===== config.mk =====
export PLATFORM = ihp-sg13g2
export DESIGN_NAME = spi_slave_rx
export DESIGN_NICKNAME = d
export VERILOG_FILES = /design/src/rtl/spi_slave_rx.sv
export SDC_FILE = /design/constraint.sdc
export NUM_CORES = 1
export LEC_CHECK = 0
export BUFFER_PORTS_ARGS = -buffer_cell sg13g2_buf_1
export CAP_MARGIN = 40
export CORE_ASPECT_RATIO = 1.1
export CORE_MARGIN = 17
export CORE_UTILIZATION = 40
export CTS_CLUSTER_SIZE = 5
export DETAILED_ROUTE_END_ITERATION = 16
export PLACE_DENSITY = 0.72
export SLEW_MARGIN = 30
export SYNTH_ARGS = -nofsm -noshare
export SYNTH_HDL_FRONTEND = slang
export SYNTH_SLANG_ARGS = --single-unit

===== constraint.sdc =====
create_clock -name sys_clk -period 6 [get_ports sys_clk]
set_input_delay 1.2 -clock sys_clk [delete_from_list [all_inputs] [get_ports sys_clk]]
set_output_delay 1.2 -clock sys_clk [all_outputs]
set_load 0.01 [all_outputs]

===== src/rtl/spi_slave_rx.sv =====
// -----------------------------------------------------------------------------
// spi_slave_rx
//
// SPI mode-0 slave receiver for the 16-bit programming stream. SCK, MOSI and
// NSS are oversampled on sys_clk; they are never used as clocks. Every
// completed word is pushed into the downstream FIFO. A status word is shifted
// back to the master on MISO.
//
// Optional feature (compile-time macro):
//   SPI_SLAVE_ECHO_EN : when defined, each word load takes the last received
//                       word instead of tx_data. The first word of a frame
//                       returns zero, so the master reads word N-1 while it
//                       sends word N.
//
// Parameters:
//   WORD_W      bits per SPI word, MSB first
//   SYNC_STAGES synchronizer depth on SCK/MOSI/NSS (>= 2)
//
// Ports:
//   sys_clk, sys_rst  system clock, asynchronous active-high reset
//   SCK, MOSI, NSS    SPI pins from the master (NSS active low)
//   MISO              serial status data to the master
//   fifo_full         downstream FIFO full, sampled when a word completes
//   fifo_wr_req       one-cycle write strobe
//   fifo_wr_data      received word, valid while fifo_wr_req is high
//   tx_data           status word, sampled at each word load
//   err_clr           one-cycle pulse that clears the sticky errors
//   frame_active      high while a frame is open
//   word_cnt          words completed in the current or last frame (saturating)
//   overflow_err      sticky: a word completed while fifo_full was high
//   frame_err         sticky: NSS rose with a partial word pending
// -----------------------------------------------------------------------------
module spi_slave_rx #(
  parameter int WORD_W      = 16,
  parameter int SYNC_STAGES = 2
) (
  input  logic              sys_clk,
  input  logic              sys_rst,
  input  logic              SCK,
  input  logic              MOSI,
  input  logic              NSS,
  output logic              MISO,
  input  logic              fifo_full,
  output logic              fifo_wr_req,
  output logic [WORD_W-1:0] fifo_wr_data,
  input  logic [WORD_W-1:0] tx_data,
  input  logic              err_clr,
  output logic              frame_active,
  output logic [15:0]       word_cnt,
  output logic              overflow_err,
  output logic              frame_err
);

  localparam int CNT_W = (WORD_W > 2) ? $clog2(WORD_W) : 1;
  localparam logic [CNT_W-1:0] BIT_LAST = CNT_W'(WORD_W - 1);
  localparam logic [CNT_W-1:0] BIT_ZERO = {CNT_W{1'b0}};
  localparam logic [15:0]      CNT_MAX  = 16'hFFFF;

  typedef enum logic [0:0] {
    ST_IDLE   = 1'b0,
    ST_ACTIVE = 1'b1
  } state_t;

  // Synchronizers, history flops and registered edge pulses
  logic [SYNC_STAGES-1:0] sck_sync_r;
  logic [SYNC_STAGES-1:0] mosi_sync_r;
  logic [SYNC_STAGES-1:0] nss_sync_r;
  logic                   sck_hist_r;
  logic                   nss_hist_r;
  logic                   mosi_hist_r;
  logic                   sck_rise_r;
  logic                   sck_fall_r;
  logic                   nss_rise_r;
  logic                   nss_fall_r;

  // Frame state
  state_t                 state_r;
  logic [CNT_W-1:0]       bit_cnt_r;
  logic [WORD_W-1:0]      rx_shift_r;
  logic [WORD_W-1:0]      tx_shift_r;
  logic [WORD_W-1:0]      echo_r;
  logic                   reload_pending_r;
  logic                   miso_r;
  logic                   fifo_wr_req_r;
  logic [WORD_W-1:0]      fifo_wr_data_r;
  logic                   frame_active_r;
  logic [15:0]            word_cnt_r;
  logic                   overflow_err_r;
  logic                   frame_err_r;

  // Decoded events
  logic [WORD_W-1:0]      rx_word_s;
  logic [WORD_W-1:0]      frame_load_s;
  logic [WORD_W-1:0]      word_load_s;
  logic                   word_done_s;
  logic                   overflow_set_s;
  logic                   frame_err_set_s;

  // Synchronize the pins and register edge pulses; MOSI is delayed through its
  // own history flop so the data bit lines up with the registered SCK edge.
  // Everything resets to 0: an NSS that is already low when reset releases
  // shows no fall, so a new frame always needs a real high-to-low transition.
  always_ff @(posedge sys_clk or posedge sys_rst) begin
    if (sys_rst) begin
      sck_sync_r  <= {SYNC_STAGES{1'b0}};
      mosi_sync_r <= {SYNC_STAGES{1'b0}};
      nss_sync_r  <= {SYNC_STAGES{1'b0}};
      sck_hist_r  <= 1'b0;
      nss_hist_r  <= 1'b0;
      mosi_hist_r <= 1'b0;
      sck_rise_r  <= 1'b0;
      sck_fall_r  <= 1'b0;
      nss_rise_r  <= 1'b0;
      nss_fall_r  <= 1'b0;
    end else begin
      sck_sync_r  <= {sck_sync_r[SYNC_STAGES-2:0], SCK};
      mosi_sync_r <= {mosi_sync_r[SYNC_STAGES-2:0], MOSI};
      nss_sync_r  <= {nss_sync_r[SYNC_STAGES-2:0], NSS};
      sck_hist_r  <= sck_sync_r[SYNC_STAGES-1];
      nss_hist_r  <= nss_sync_r[SYNC_STAGES-1];
      mosi_hist_r <= mosi_sync_r[SYNC_STAGES-1];
      sck_rise_r  <= sck_sync_r[SYNC_STAGES-1] & ~sck_hist_r;
      sck_fall_r  <= ~sck_sync_r[SYNC_STAGES-1] & sck_hist_r;
      nss_rise_r  <= nss_sync_r[SYNC_STAGES-1] & ~nss_hist_r;
      nss_fall_r  <= ~nss_sync_r[SYNC_STAGES-1] & nss_hist_r;
    end
  end

  // Select the value loaded into the tx shifter at frame start and word end
  always_comb begin
    rx_word_s = {rx_shift_r[WORD_W-2:0], mosi_hist_r};
`ifdef SPI_SLAVE_ECHO_EN
    frame_load_s = {WORD_W{1'b0}};
    word_load_s  = echo_r;
`else
    frame_load_s = tx_data;
    word_load_s  = tx_data;
`endif
  end

  // Decode word completion and error events for the sticky flags
  always_comb begin
    word_done_s     = 1'b0;
    frame_err_set_s = 1'b0;
    case (state_r)
      ST_ACTIVE: begin
        word_done_s     = ~nss_rise_r & sck_rise_r & (bit_cnt_r == BIT_LAST);
        frame_err_set_s = nss_rise_r & (bit_cnt_r != BIT_ZERO);
      end
      default: begin
        word_done_s     = 1'b0;
        frame_err_set_s = 1'b0;
      end
    endcase
    overflow_set_s = word_done_s & fifo_full;
  end

  // Frame FSM: bit counting, rx/tx shifting, FIFO writes and MISO drive
  always_ff @(posedge sys_clk or posedge sys_rst) begin
    if (sys_rst) begin
      state_r          <= ST_IDLE;
      bit_cnt_r        <= BIT_ZERO;
      rx_shift_r       <= {WORD_W{1'b0}};
      tx_shift_r       <= {WORD_W{1'b0}};
      echo_r           <= {WORD_W{1'b0}};
      reload_pending_r <= 1'b0;
      miso_r           <= 1'b0;
      fifo_wr_req_r    <= 1'b0;
      fifo_wr_data_r   <= {WORD_W{1'b0}};
      frame_active_r   <= 1'b0;
      word_cnt_r       <= 16'h0000;
    end else begin
      fifo_wr_req_r <= 1'b0;
      case (state_r)
        ST_IDLE: begin
          miso_r <= 1'b0;
          if (nss_fall_r) begin
            state_r          <= ST_ACTIVE;
            frame_active_r   <= 1'b1;
            bit_cnt_r        <= BIT_ZERO;
            word_cnt_r       <= 16'h0000;
            echo_r           <= {WORD_W{1'b0}};
            reload_pending_r <= 1'b0;
            tx_shift_r       <= frame_load_s;
            miso_r           <= frame_load_s[WORD_W-1];
          end
        end
        ST_ACTIVE: begin
          if (nss_rise_r) begin
            // Any partial word is simply abandoned here.
            state_r          <= ST_IDLE;
            frame_active_r   <= 1'b0;
            bit_cnt_r        <= BIT_ZERO;
            reload_pending_r <= 1'b0;
            miso_r           <= 1'b0;
          end else begin
            if (sck_rise_r) begin
              rx_shift_r <= rx_word_s;
              if (bit_cnt_r == BIT_LAST) begin
                bit_cnt_r        <= BIT_ZERO;
                reload_pending_r <= 1'b1;
                echo_r           <= rx_word_s;
                if (word_cnt_r != CNT_MAX) begin
                  word_cnt_r <= word_cnt_r + 16'd1;
                end
                if (!fifo_full) begin
                  fifo_wr_req_r  <= 1'b1;
                  fifo_wr_data_r <= rx_word_s;
                end
              end else begin
                bit_cnt_r <= bit_cnt_r + {{(CNT_W-1){1'b0}}, 1'b1};
              end
            end
            // The falling edge after a completed word starts the next tx word.
            if (sck_fall_r) begin
              if (reload_pending_r) begin
                reload_pending_r <= 1'b0;
                tx_shift_r       <= word_load_s;
                miso_r           <= word_load_s[WORD_W-1];
              end else begin
                tx_shift_r <= {tx_shift_r[WORD_W-2:0], 1'b0};
                miso_r     <= tx_shift_r[WORD_W-2];
              end
            end
          end
        end
        default: begin
          state_r        <= ST_IDLE;
          frame_active_r <= 1'b0;
          miso_r         <= 1'b0;
        end
      endcase
    end
  end

  // Sticky error flags; a new error in the same cycle as err_clr wins
  always_ff @(posedge sys_clk or posedge sys_rst) begin
    if (sys_rst) begin
      overflow_err_r <= 1'b0;
      frame_err_r    <= 1'b0;
    end else begin
      if (overflow_set_s) begin
        overflow_err_r <= 1'b1;
      end else if (err_clr) begin
        overflow_err_r <= 1'b0;
      end else begin
        overflow_err_r <= overflow_err_r;
      end
      if (frame_err_set_s) begin
        frame_err_r <= 1'b1;
      end else if (err_clr) begin
        frame_err_r <= 1'b0;
      end else begin
        frame_err_r <= frame_err_r;
      end
    end
  end

  assign MISO         = miso_r;
  assign fifo_wr_req  = fifo_wr_req_r;
  assign fifo_wr_data = fifo_wr_data_r;
  assign frame_active = frame_active_r;
  assign word_cnt     = word_cnt_r;
  assign overflow_err = overflow_err_r;
  assign frame_err    = frame_err_r;

endmodule


# Word-level counts from Yosys, hierarchy flattened

Index checks and enable logic that the tools add are counted.

Add/sub/neg operators: 2
Eq/ne operators: 11
Multiplexer cells: 44
Bitwise gates (word level): 15
Reductions and logical operators: 9

Operators by type and width:

| kind                                                   | count |
|---|---|
| 2-to-1 mux 16 bit                                      | 5 |
| 2-to-1 mux 15 bit                                      | 4 |
| case mux 16 bit (2 select lines)                       | 1 |
| case mux 15 bit (2 select lines)                       | 1 |
| 2-to-1 mux 1 bit                                       | 24 |
| adder 16 x 1 -> 16 bit (second input constant)         | 1 |
| 2-to-1 mux 4 bit                                       | 4 |
| inequality test 16 bit (second input constant)         | 1 |
| inequality test 2 bit (second input constant)          | 5 |
| AND reduction 5 bit                                    | 2 |
| AND 1 bit                                              | 8 |
| case mux 1 bit (2 select lines)                        | 4 |
| case mux 4 bit (2 select lines)                        | 1 |
| inverter 1 bit                                         | 7 |
| inequality test 3 bit (second input constant)          | 2 |
| AND reduction 3 bit                                    | 2 |
| adder 4 x 1 -> 4 bit (second input constant)           | 1 |
| == test 4 bit (second input constant)                  | 1 |
| inequality test 2 x 1 -> 1 bit (second input constant) | 2 |
| AND reduction 2 bit                                    | 2 |
| nonzero test 2 bit                                     | 2 |
| nonzero test 4 bit                                     | 1 |

Register bits: 86
Output and inout bits: 37

# Depth between registers and ports, before layout

Gate-level depths: netlist (run 1).

Word-level depth: 7
Mapped depth: 7
Depth with buffers taken out: 5

# Least setup slack after synthesis (run 1)

Ideal clock, no wire load.

Path kind: input-to-reg
From: in fifo_full
To: reg fifo_wr_data_r[0], in the netlist fifo_wr_data[0]
Arrival: 1.709 ns
Data required time: 5.878 ns
Setup slack: 4.169 ns
Cell stages on the path: 3
Cells stage by stage: nor2_2 -> buf_2 -> mux2_1

Word-level cells in the longest chain between the ends: 2

Ends and longest elaborated chain:

| what                          | line | text |
|---|---|---|
| from (decl)                   | 43   | `input logic fifo_full,` |
| inverter 1 bit (no line)      | --   |  |
| AND reduction 5 bit (no line) | --   |  |
| to (signal assigned)          | 169  | `fifo_wr_data_r <= {WORD_W{1'b0}};` |
| to (signal assigned)          | 208  | `fifo_wr_data_r <= rx_word_s;` |
| to (decl)                     | 85   | `logic [WORD_W-1:0] fifo_wr_data_r;` |

No other way between the ends.
A chain may end at the register's enable or synchronous reset.

==> results.tsv, run 1 <==
stage	metric	value	unit
hold_path	holdPathStages	0	
setup_path	cp_max_fo	8	
place	place_congestion	0.490	
setup_path	critPathCapture	fifo_wr_data[11]	
logic_synthesis	synthesis.nets	359	
sta	drv_fanout	1	
place	io_buffers	59	
logic_synthesis	synth-seq-area-share	62.5	%
cts	tritoncts	done	
cts	cts-resized-gates	0	
setup_path	slowest_delay	0.26	ns
detailed_routing	num_vias	2718	
cts	cts_setup_buffers	0	
logic_synthesis	synth-main-ff-cell	dfrbpq_1	
logic_synthesis	yosys_warnings	1	
sta	drv_slew	0	
setup_path	crit_family	buffers and inverters	
sta	setup_viol	0	
cts	cts-buffers-inserted	17	
cts	path_clk_slew	0.03	ns
setup_path	critPathArrivalTime	2.07	ns
detailed_routing	drt-initial-drc-count	138	
floorplanning	nWellTaps	0	
layout	num-fill-cells	939	
setup_path	worstSetupEndpointType	async pin	
layout	diodes	0	
setup_path	crit_start	sys_rst	
place	place_ws	3.73	ns
setup_path	required	6.15	ns
floorplanning	rows	35	
global_routing	grt_first_pass_wirelength	17.8	mm
sta	period_minus_slack	1.92	ns
setup_path	r2r_slack	4.15	ns
logic_synthesis	netlist_instances	336	
floorplanning	core_area	16300	um^2
cts	cts-root-buf	buf_4	
setup_path	worstPathCellList	buf_1 > inv_1 > buf_1 > buf_1 > buf_1	
layout	area_growth	14.4	%
layout	multi_input_area	2310	um^2
layout	final_cell_mix	buf_1, dfrbpq_1, a21oi_1	
cts	clock_path_buffers	2	
run	maxCapViolCount	0	
layout	final_common_cell	buf_1	
detailed_routing	wire_per_inst	24.2	um
cts	cts_sinks	86	
hold_path	hold_class	flop to flop	
sta	fin_skew	0.00454	ns
logic_synthesis	synthDistinctLibCells	30	
cts	clock_latency	0.33	ns
floorplanning	die_w	158	um
global_routing	grt_pass1_vias	2797	
sta	fin_ws	4.08	ns
setup_path	cp-start-kind	input port	
setup_path	cp_num_cells	5	
setup_path	r2r_start	state_r	
pwr	irDropWorstVdd	2.15	mV
detailed_routing	wl	10.6	mm
setup_path	r2r_cells	7	
global_routing	grt_use_total	5.72	%
sta	fin_tns_setup	0	ns
logic_synthesis	syn_area	6740	um^2
run_status	status	complete, but fails checks	
global_routing	antenna_found_initial	0	
logic_synthesis	ys_ff_latch	86	
setup_path	cp_slowest_cell	buf_1	
place	dp_hpwl	8.00	mm
floorplanning	dieArea	26800	um^2
run_status	violations	max-fanout violations	
detailed_routing	drtPass1Iterations	4	
floorplanning	start_util	41.3	%
layout	final_nets	453	
detailed_routing	drc	0	
cts	cts_hold_buf	0	
global_routing	grt_max_degree	17	
sta	worstMarginPinSlew	0.394	ns
pwr	power.density	177	nW/um^2
pwr	power_leakage	578	nW
sta	max_freq	521	MHz
floorplanning	die_h	170	um
layout	drive_above_1_share	5.25	%
sta	hold_viol_final	0	
setup_path	path_buf_inv	5	
sta	slew_headroom	84.3	%
cts	cts.htree.levels	4	
global_routing	grt_overflow	0	
detailed_routing	ant_nets	0	
floorplanning	pin_count	60	
setup_path	critPathKind	input port to async pin	
layout	regArea	4210	um^2
sta	post-route-period-util	32.0	%
sta	rsz0062_at_grt	no	
logic_synthesis	syn_avg_cell_area	20.1	um^2
setup_path	worstReg2RegEnd	fifo_wr_data[13]	
detailed_routing	viasPerCell	6.21	
setup_path	crit_top_cell	buf_1	
==> kinds of logic after synthesis <==
group / after synthesis / share of synthesized area, %
flops: 86 / 62.5
simple gates: 118 / 16.1
compound gates: 68 / 9.42
xor+xnor: 2 / 0.431
buf+inv: 31 / 3.18
mux: 31 / 8.34
==> per-layer routing <==
layer / up-vias / track usage, % / routed length [um]
Metal5: - / 0 / 0
Metal4: 0 / 0.0334 / 303
Metal3: 67 / 8.80 / 4700
Metal2: 1210 / 14.6 / 5590
Metal1: 1441 / - / -
==> power by group <==
part / total, mW / internal [mW] / switching, mW
clock: 0.352 / 0.206 / 0.146
sequential: 0.906 / 0.875 / 0.0307
combinational: 0.107 / 0.0464 / 0.0603
==> Yosys cell counts, types with 3 or more instances <==
master     n  area share, %
a21oi_1   35            4.7
a22oi_1    6           0.97
and2_1    19            2.6
buf_1     10            1.1
dfrbpq_1  86             63
inv_1     17            1.4
mux2_1    31            8.3
nand2_1   17            1.8
nand2b_1   5           0.67
nand3_1   17            2.3
nand4_1   12            1.9
nor2_1    25            2.7
nor2b_1    5           0.67
nor4_1     3           0.48
o21ai_1   25            3.4
==> area by class of cell <==
class / instances / area share, %
inverters: 18 / 1.29
multi-input cells: 219 / 30.0
clock buffers: 17 / 5.08
repair buffers: 88 / 8.28
flip-flops and latches: 86 / 54.6
clock inverters: 10 / 0.706
==> flip-flops by register name, summed over array words and instances (netlist names), 2 cells and up <==
register and count:
mosi_sync_r 2, nss_sync_r 2, sck_sync_r 2, bit_cnt_r 4
word_cnt 16, fifo_wr_data 16, tx_shift_r 15, rx_shift_r 15
==> how the worst min path moves through the flow <==
stage | endpoint | startpoint
floorplan | mosi_hist_r | mosi_sync_r[1]
global placement | nss_sync_r[1] | nss_sync_r[0]
detailed placement | sck_sync_r[1] | sck_sync_r[0]
CTS | nss_sync_r[1] | nss_sync_r[0]
global route | mosi_sync_r[1] | mosi_sync_r[0]
finish | sck_sync_r[1] | sck_sync_r[0]
==> through the flow <==
step	utilization, %	hold WS [ns]	total power, mW	cell area, um^2	instances
3_5_place_dp	44.5	0.184	1.02	7260	411
4_1_cts	47.2	0.198	1.37	7710	438
2_1_floorplan	-	0.184	0.986	6740	336
3_3_place_gp	44.5	0.184	1.02	7260	411
5_1_grt	47.2	0.200	1.42	7710	438
6_report	47.2	0.195	1.37	7710	438
No activity file was read; power rests on OpenSTA's default activity.
==> run 2: changes to the inputs <==
- clock period: 6 -> 1.8 ns (I/O delays scaled with it)
==> run 2 against run 1 <==
  * The run still ends with max-fanout violations unresolved
  * Clock-buffer cell count stayed put
  * First-iteration DRC count is 29% lower
  * Sequential share of layout area fell by 0.47 points
  * Routed wire length rose by 4.4%
  * Critical path depth up 1
  * Sequential cell count is the same
  * Global-route usage increased by 0.10 points
  * Power increased to 3.3 times the previous value
  * Worst setup slack lost 3.8 ns
  * Worst hold slack worse by 0.092 ns
  * Critical path type is now flop to flop
  * Largest power group unchanged
==> results.tsv, run 2 (synthesis results as in run 1) <==
stage	metric	value	unit
sta	drv_fanout	1	
layout	num-fill-cells	910	
floorplanning	nWellTaps	0	
sta	post-route-period-util	85.0	%
floorplanning	start_util	41.3	%
floorplanning	dieArea	26800	um^2
cts	cts-resized-gates	0	
cts	clock_path_buffers	2	
cts	cts-buffers-inserted	17	
hold_path	hold_class	input port to flop	
global_routing	grt_pass1_vias	2862	
detailed_routing	metal3WireLength	4.83	mm
layout	final_nets	462	
setup_path	worstSetupEndpointType	flop	
floorplanning	die_w	158	um
run_status	violations	max-fanout violations	
run_status	status	complete, but fails checks	
place	dp_hpwl	8.34	mm
layout	final_util	47.7	%
sta	fin_tns_setup	0	ns
pwr	power_leakage	580	nW
sta	period_minus_slack	1.53	ns
place	place_congestion	0.482	
place	place_ws	0.288	ns
detailed_routing	drtPass1Iterations	4	
setup_path	required	2.01	ns
layout	stdcell_count	447	
detailed_routing	ant_nets	0	
cts	cts-root-buf	buf_4	
cts	path_clk_slew	0.04	ns
setup_path	cp-start-kind	flop	
cts	cts_hold_buf	0	
global_routing	grt_first_pass_wirelength	17.8	mm
sta	setup_viol	0	
detailed_routing	num_vias	2781	
run	maxCapViolCount	0	
sta	fin_skew	0.00397	ns
cts	clock_latency	0.33	ns
sta	drv_slew	0	
floorplanning	pin_count	60	
detailed_routing	viasPerCell	6.22	
layout	diodes	0	
layout	final_cell_mix	buf_1, dfrbpq_1, a21oi_1	
sta	worstMarginPinSlew	0.367	ns
cts	cts_sinks	86	
detailed_routing	drc	0	
sta	rsz0062_at_grt	no	
detailed_routing	wl_metal4	265	um
layout	area_growth	15.4	%
detailed_routing	wire_per_inst	24.8	um
sta	whs	0.103	ns
cts	tritoncts	done	
pwr	power.density	586	nW/um^2
detailed_routing	drt-metal2-wl	5.96	mm
setup_path	cp_max_fo	8	
layout	final_common_cell	buf_1	
global_routing	antenna_found_initial	0	
floorplanning	core_area	16300	um^2
detailed_routing	drt-initial-drc-count	98	
sta	slew_headroom	85.4	%
sta	hold_viol_final	0	
floorplanning	rows	35	
place	dpl.cell_count	420	
sta	fin_ws	0.270	ns
layout	drive_above_1_share	5.37	%
global_routing	grt_use_total	5.83	%
global_routing	grt_overflow	0	
floorplanning	die_h	170	um
global_routing	grt_max_degree	17	
place	io_buffers	59	
cts	cts.htree.levels	4	
sta	max_freq	654	MHz
setup_path	critPathArrivalTime	1.74	ns
cts	cts_setup_buffers	0	
setup_path	critPathKind	flop to flop	
detailed_routing	wl	11.1	mm
pwr	irDropWorstVdd	5.89	mV
-- run 2: cell count changes in the layout (fill, tap and decap cells not counted), sizes merged --
cell | previous run | this run
buf | 105 | 114
-- run 2: cell type report --
| type | instances | area (um^2) | area share [%] |
|---|---|---|---|
| flip-flops and latches | 86 | 4210 | 54.2 |
| multi-input cells | 219 | 2310 | 29.7 |
| repair buffers | 97 | 704 | 9.05 |
| clock buffers | 17 | 392 | 5.04 |
| inverters | 18 | 102 | 1.31 |
| clock inverters | 10 | 54.4 | 0.700 |
-- run 2: path summary, 6_finish.rpt --
check	startpoint	endpoint	slack, ns	depth (start not counted)
max	word_cnt[1]	word_cnt[3]	0.27	6
min	MOSI	mosi_sync_r[0]	0.10	1
max reg2reg	word_cnt[1]	word_cnt[3]	0.27	6
min reg2reg	nss_sync_r[0]	nss_sync_r[1]	0.19	0
max in group asynchronous	sys_rst	word_cnt[14]	0.98	4
min in group asynchronous	sys_rst	mosi_sync_r[0]	0.29	2
-- run 2: worst max-delay path, cell delays in order, from the launching register on --
cell and delay (ns):
dfrbpq_1 0.24, nand4_1 0.16, or4_1 0.28, o21ai_1 0.33, buf_1 0.20, or3_1 0.10, nand3_1 0.08
-- run 2: routing by layer --
| metal | track usage (%) | share of wire, % | vias to the layer above |
|---|---|---|---|
| Metal1 | - | - | 1459 |
| Metal2 | 14.8 | 54 | 1269 |
| Metal3 | 9.06 | 44 | 51 |
| Metal4 | 0 | 2.4 | 2 |
| Metal5 | 0 | 0.18 | - |
-- run 2: through the flow --
step | power (mW) | instance area (um^2)
global route | 4.75 | 7780
detailed placement | 3.41 | 7330
floorplan | 3.28 | 6740
CTS | 4.60 | 7780
global placement | 3.39 | 7330
finish | 4.56 | 7780
-- run 2: report_power, final --
group	switching (mW)	internal, mW
Sequential	0.0953	2.92
Clock	0.490	0.686
Combinational	0.209	0.158
==> run 3: changes to the inputs <==
- PLACE_DENSITY: 0.72 -> 0.74
- clock period: 1.8 -> 1.4 ns (I/O delays scaled with it)
==> run 3 against run 2 <==
  * The run still ends with max-fanout violations unresolved
  * Final cell count is 3.8% higher
  * Critical path depth is 1 higher
  * Largest power group unchanged
  * Clock skew is 0.0097 ns higher
  * Cell area is 2.8% higher
  * Critical endpoint is now word_cnt[14]
  * Non-clock buffer count is 17 higher
  * Sequential cell count stayed put
  * Routed wire length is 0.52% higher
  * Critical path type unchanged
==> results.tsv, run 3 (synthesis results as in run 1) <==
stage	metric	value	unit
sta	fin_tns_setup	0	ns
sta	period_minus_slack	1.35	ns
sta	setup_viol	0	
layout	final_common_cell	buf_1	
setup_path	worstPathCellList	nand4_1 > or4_1 > o21ai_1 > buf_1 > buf_1 > nand2_2 > a22oi_1	
setup_path	cp_max_fo	4	
setup_path	crit_top_cell	buf_1	
sta	drv_fanout	1	
detailed_routing	drtPass1Iterations	6	
place	dpl.cell_count	427	
global_routing	grt_first_pass_wirelength	17.8	mm
layout	final_nets	479	
place	io_buffers	59	
global_routing	grt_use_total	5.77	%
global_routing	antenna_found_initial	0	
cts	clock_latency	0.33	ns
detailed_routing	ant_nets	0	
sta	fin_skew	0.0136	ns
sta	worstMarginPinSlew	0.341	ns
floorplanning	dieArea	26800	um^2
cts	cts.htree.levels	4	
floorplanning	pin_count	60	
setup_path	critPathKind	flop to flop	
cts	tritoncts	done	
detailed_routing	drc	0	
setup_path	slowest_delay	0.26	ns
setup_path	path_buf_inv	2	
sta	slew_headroom	86.4	%
run_status	status	complete, but fails checks	
place	place_congestion	0.489	
detailed_routing	viasPerCell	5.92	
layout	final_cell_mix	buf_1, dfrbpq_1, a21oi_1	
floorplanning	nWellTaps	0	
place	dp_hpwl	8.43	mm
detailed_routing	drt-initial-drc-count	104	
setup_path	required	1.60	ns
global_routing	grt_pass1_vias	2763	
cts	cts-root-buf	buf_4	
floorplanning	die_h	170	um
cts	path_clk_slew	0.03	ns
sta	hold_viol_final	0	
pwr	power_leakage	561	nW
global_routing	grt_max_degree	17	
setup_path	worstSetupEndpointType	flop	
setup_path	critPathArrivalTime	1.55	ns
setup_path	cp_slowest_cell	or4_1	
sta	drv_slew	0	
layout	area_growth	18.6	%
global_routing	grt_overflow	0	
floorplanning	start_util	41.3	%
layout	diodes	0	
sta	post-route-period-util	96.1	%
detailed_routing	wire_per_inst	24.0	um
pwr	irDropWorstVdd	14.8	mV
cts	cts_sinks	86	
setup_path	crit_family	simple AND/OR/NAND/NOR gates	
detailed_routing	wl	11.1	mm
pwr	power.total	5.88	mW
hold_path	hold_class	input port to flop	
floorplanning	core_area	16300	um^2
sta	max_freq	743	MHz
floorplanning	die_w	158	um
floorplanning	rows	35	
sta	whs	0.0338	ns
layout	stdcell_count	464	
layout	drive_above_1_share	7.97	%
cts	clock_path_buffers	2	
run_status	violations	max-fanout violations	
run	maxCapViolCount	0	
setup_path	cp-start-kind	flop	
cts	cts-buffers-inserted	17	
detailed_routing	num_vias	2749	
pwr	power.density	735	nW/um^2
[run 3: area by class of cell]
class                      instances  area, um^2
clock buffer                      17         392
multi-input combinational        219        2330
timing repair buffer             114         905
inverter                          18         102
clock inverter                    10        54.4
fill                             932        8320
sequential                        86        4210
[run 3: worst register-to-register path: stages (launching register included)]
cell      delay, ns
dfrbpq_1       0.21
nand4_1        0.16
or4_1          0.26
o21ai_1        0.21
buf_1          0.12
buf_1          0.10
nand2_2        0.07
a22oi_1        0.08
[run 3: metal layers]
layer	track usage (%)	routed length, um	vias to the layer above
Metal4	0.117	202	0
Metal2	15.1	6260	1214
Metal3	8.54	4660	44
Metal1	-	-	1491
Metal5	0	0	-
[run 3: power breakdown]
group / internal, mW / switching (mW) / total, mW
Clock: 0.882 / 0.620 / 1.50
Combinational: 0.224 / 0.272 / 0.496
Sequential: 3.75 / 0.128 / 3.88
[run 3: worst paths after layout]
| path | end | from | depth (start not counted) | slack, ns |
|---|---|---|---|---|
| max in group asynchronous | sck_fall_r | sys_rst | 4 | 0.80 |
| worst max-delay path | word_cnt[14] | word_cnt[9] | 7 | 0.05 |
| worst min-delay path | sck_sync_r[0] | SCK | 1 | 0.03 |
| min in group asynchronous | mosi_sync_r[0] | sys_rst | 2 | 0.18 |
| worst min register to register | sck_sync_r[1] | sck_sync_r[0] | 0 | 0.19 |
| worst max register to register | word_cnt[14] | word_cnt[9] | 7 | 0.05 |
[run 3: repair_timing]
action,CTS,global route
hold buffers,0,2
resized for setup,0,4
setup buffers,0,8
hold endpoints to repair,0,2
endpoints found under the setup margin,0,23
[run 3: stage by stage]
stage	setup WS, ns	cell area, um^2	util, %
floorplan	0.0368	6740	-
CTS	0.00315	7890	48.3
global placement	0.0532	7440	45.6
global route	-0.103	8000	49.0
detailed placement	0.0166	7440	45.6
finish	0.0549	8000	49.0
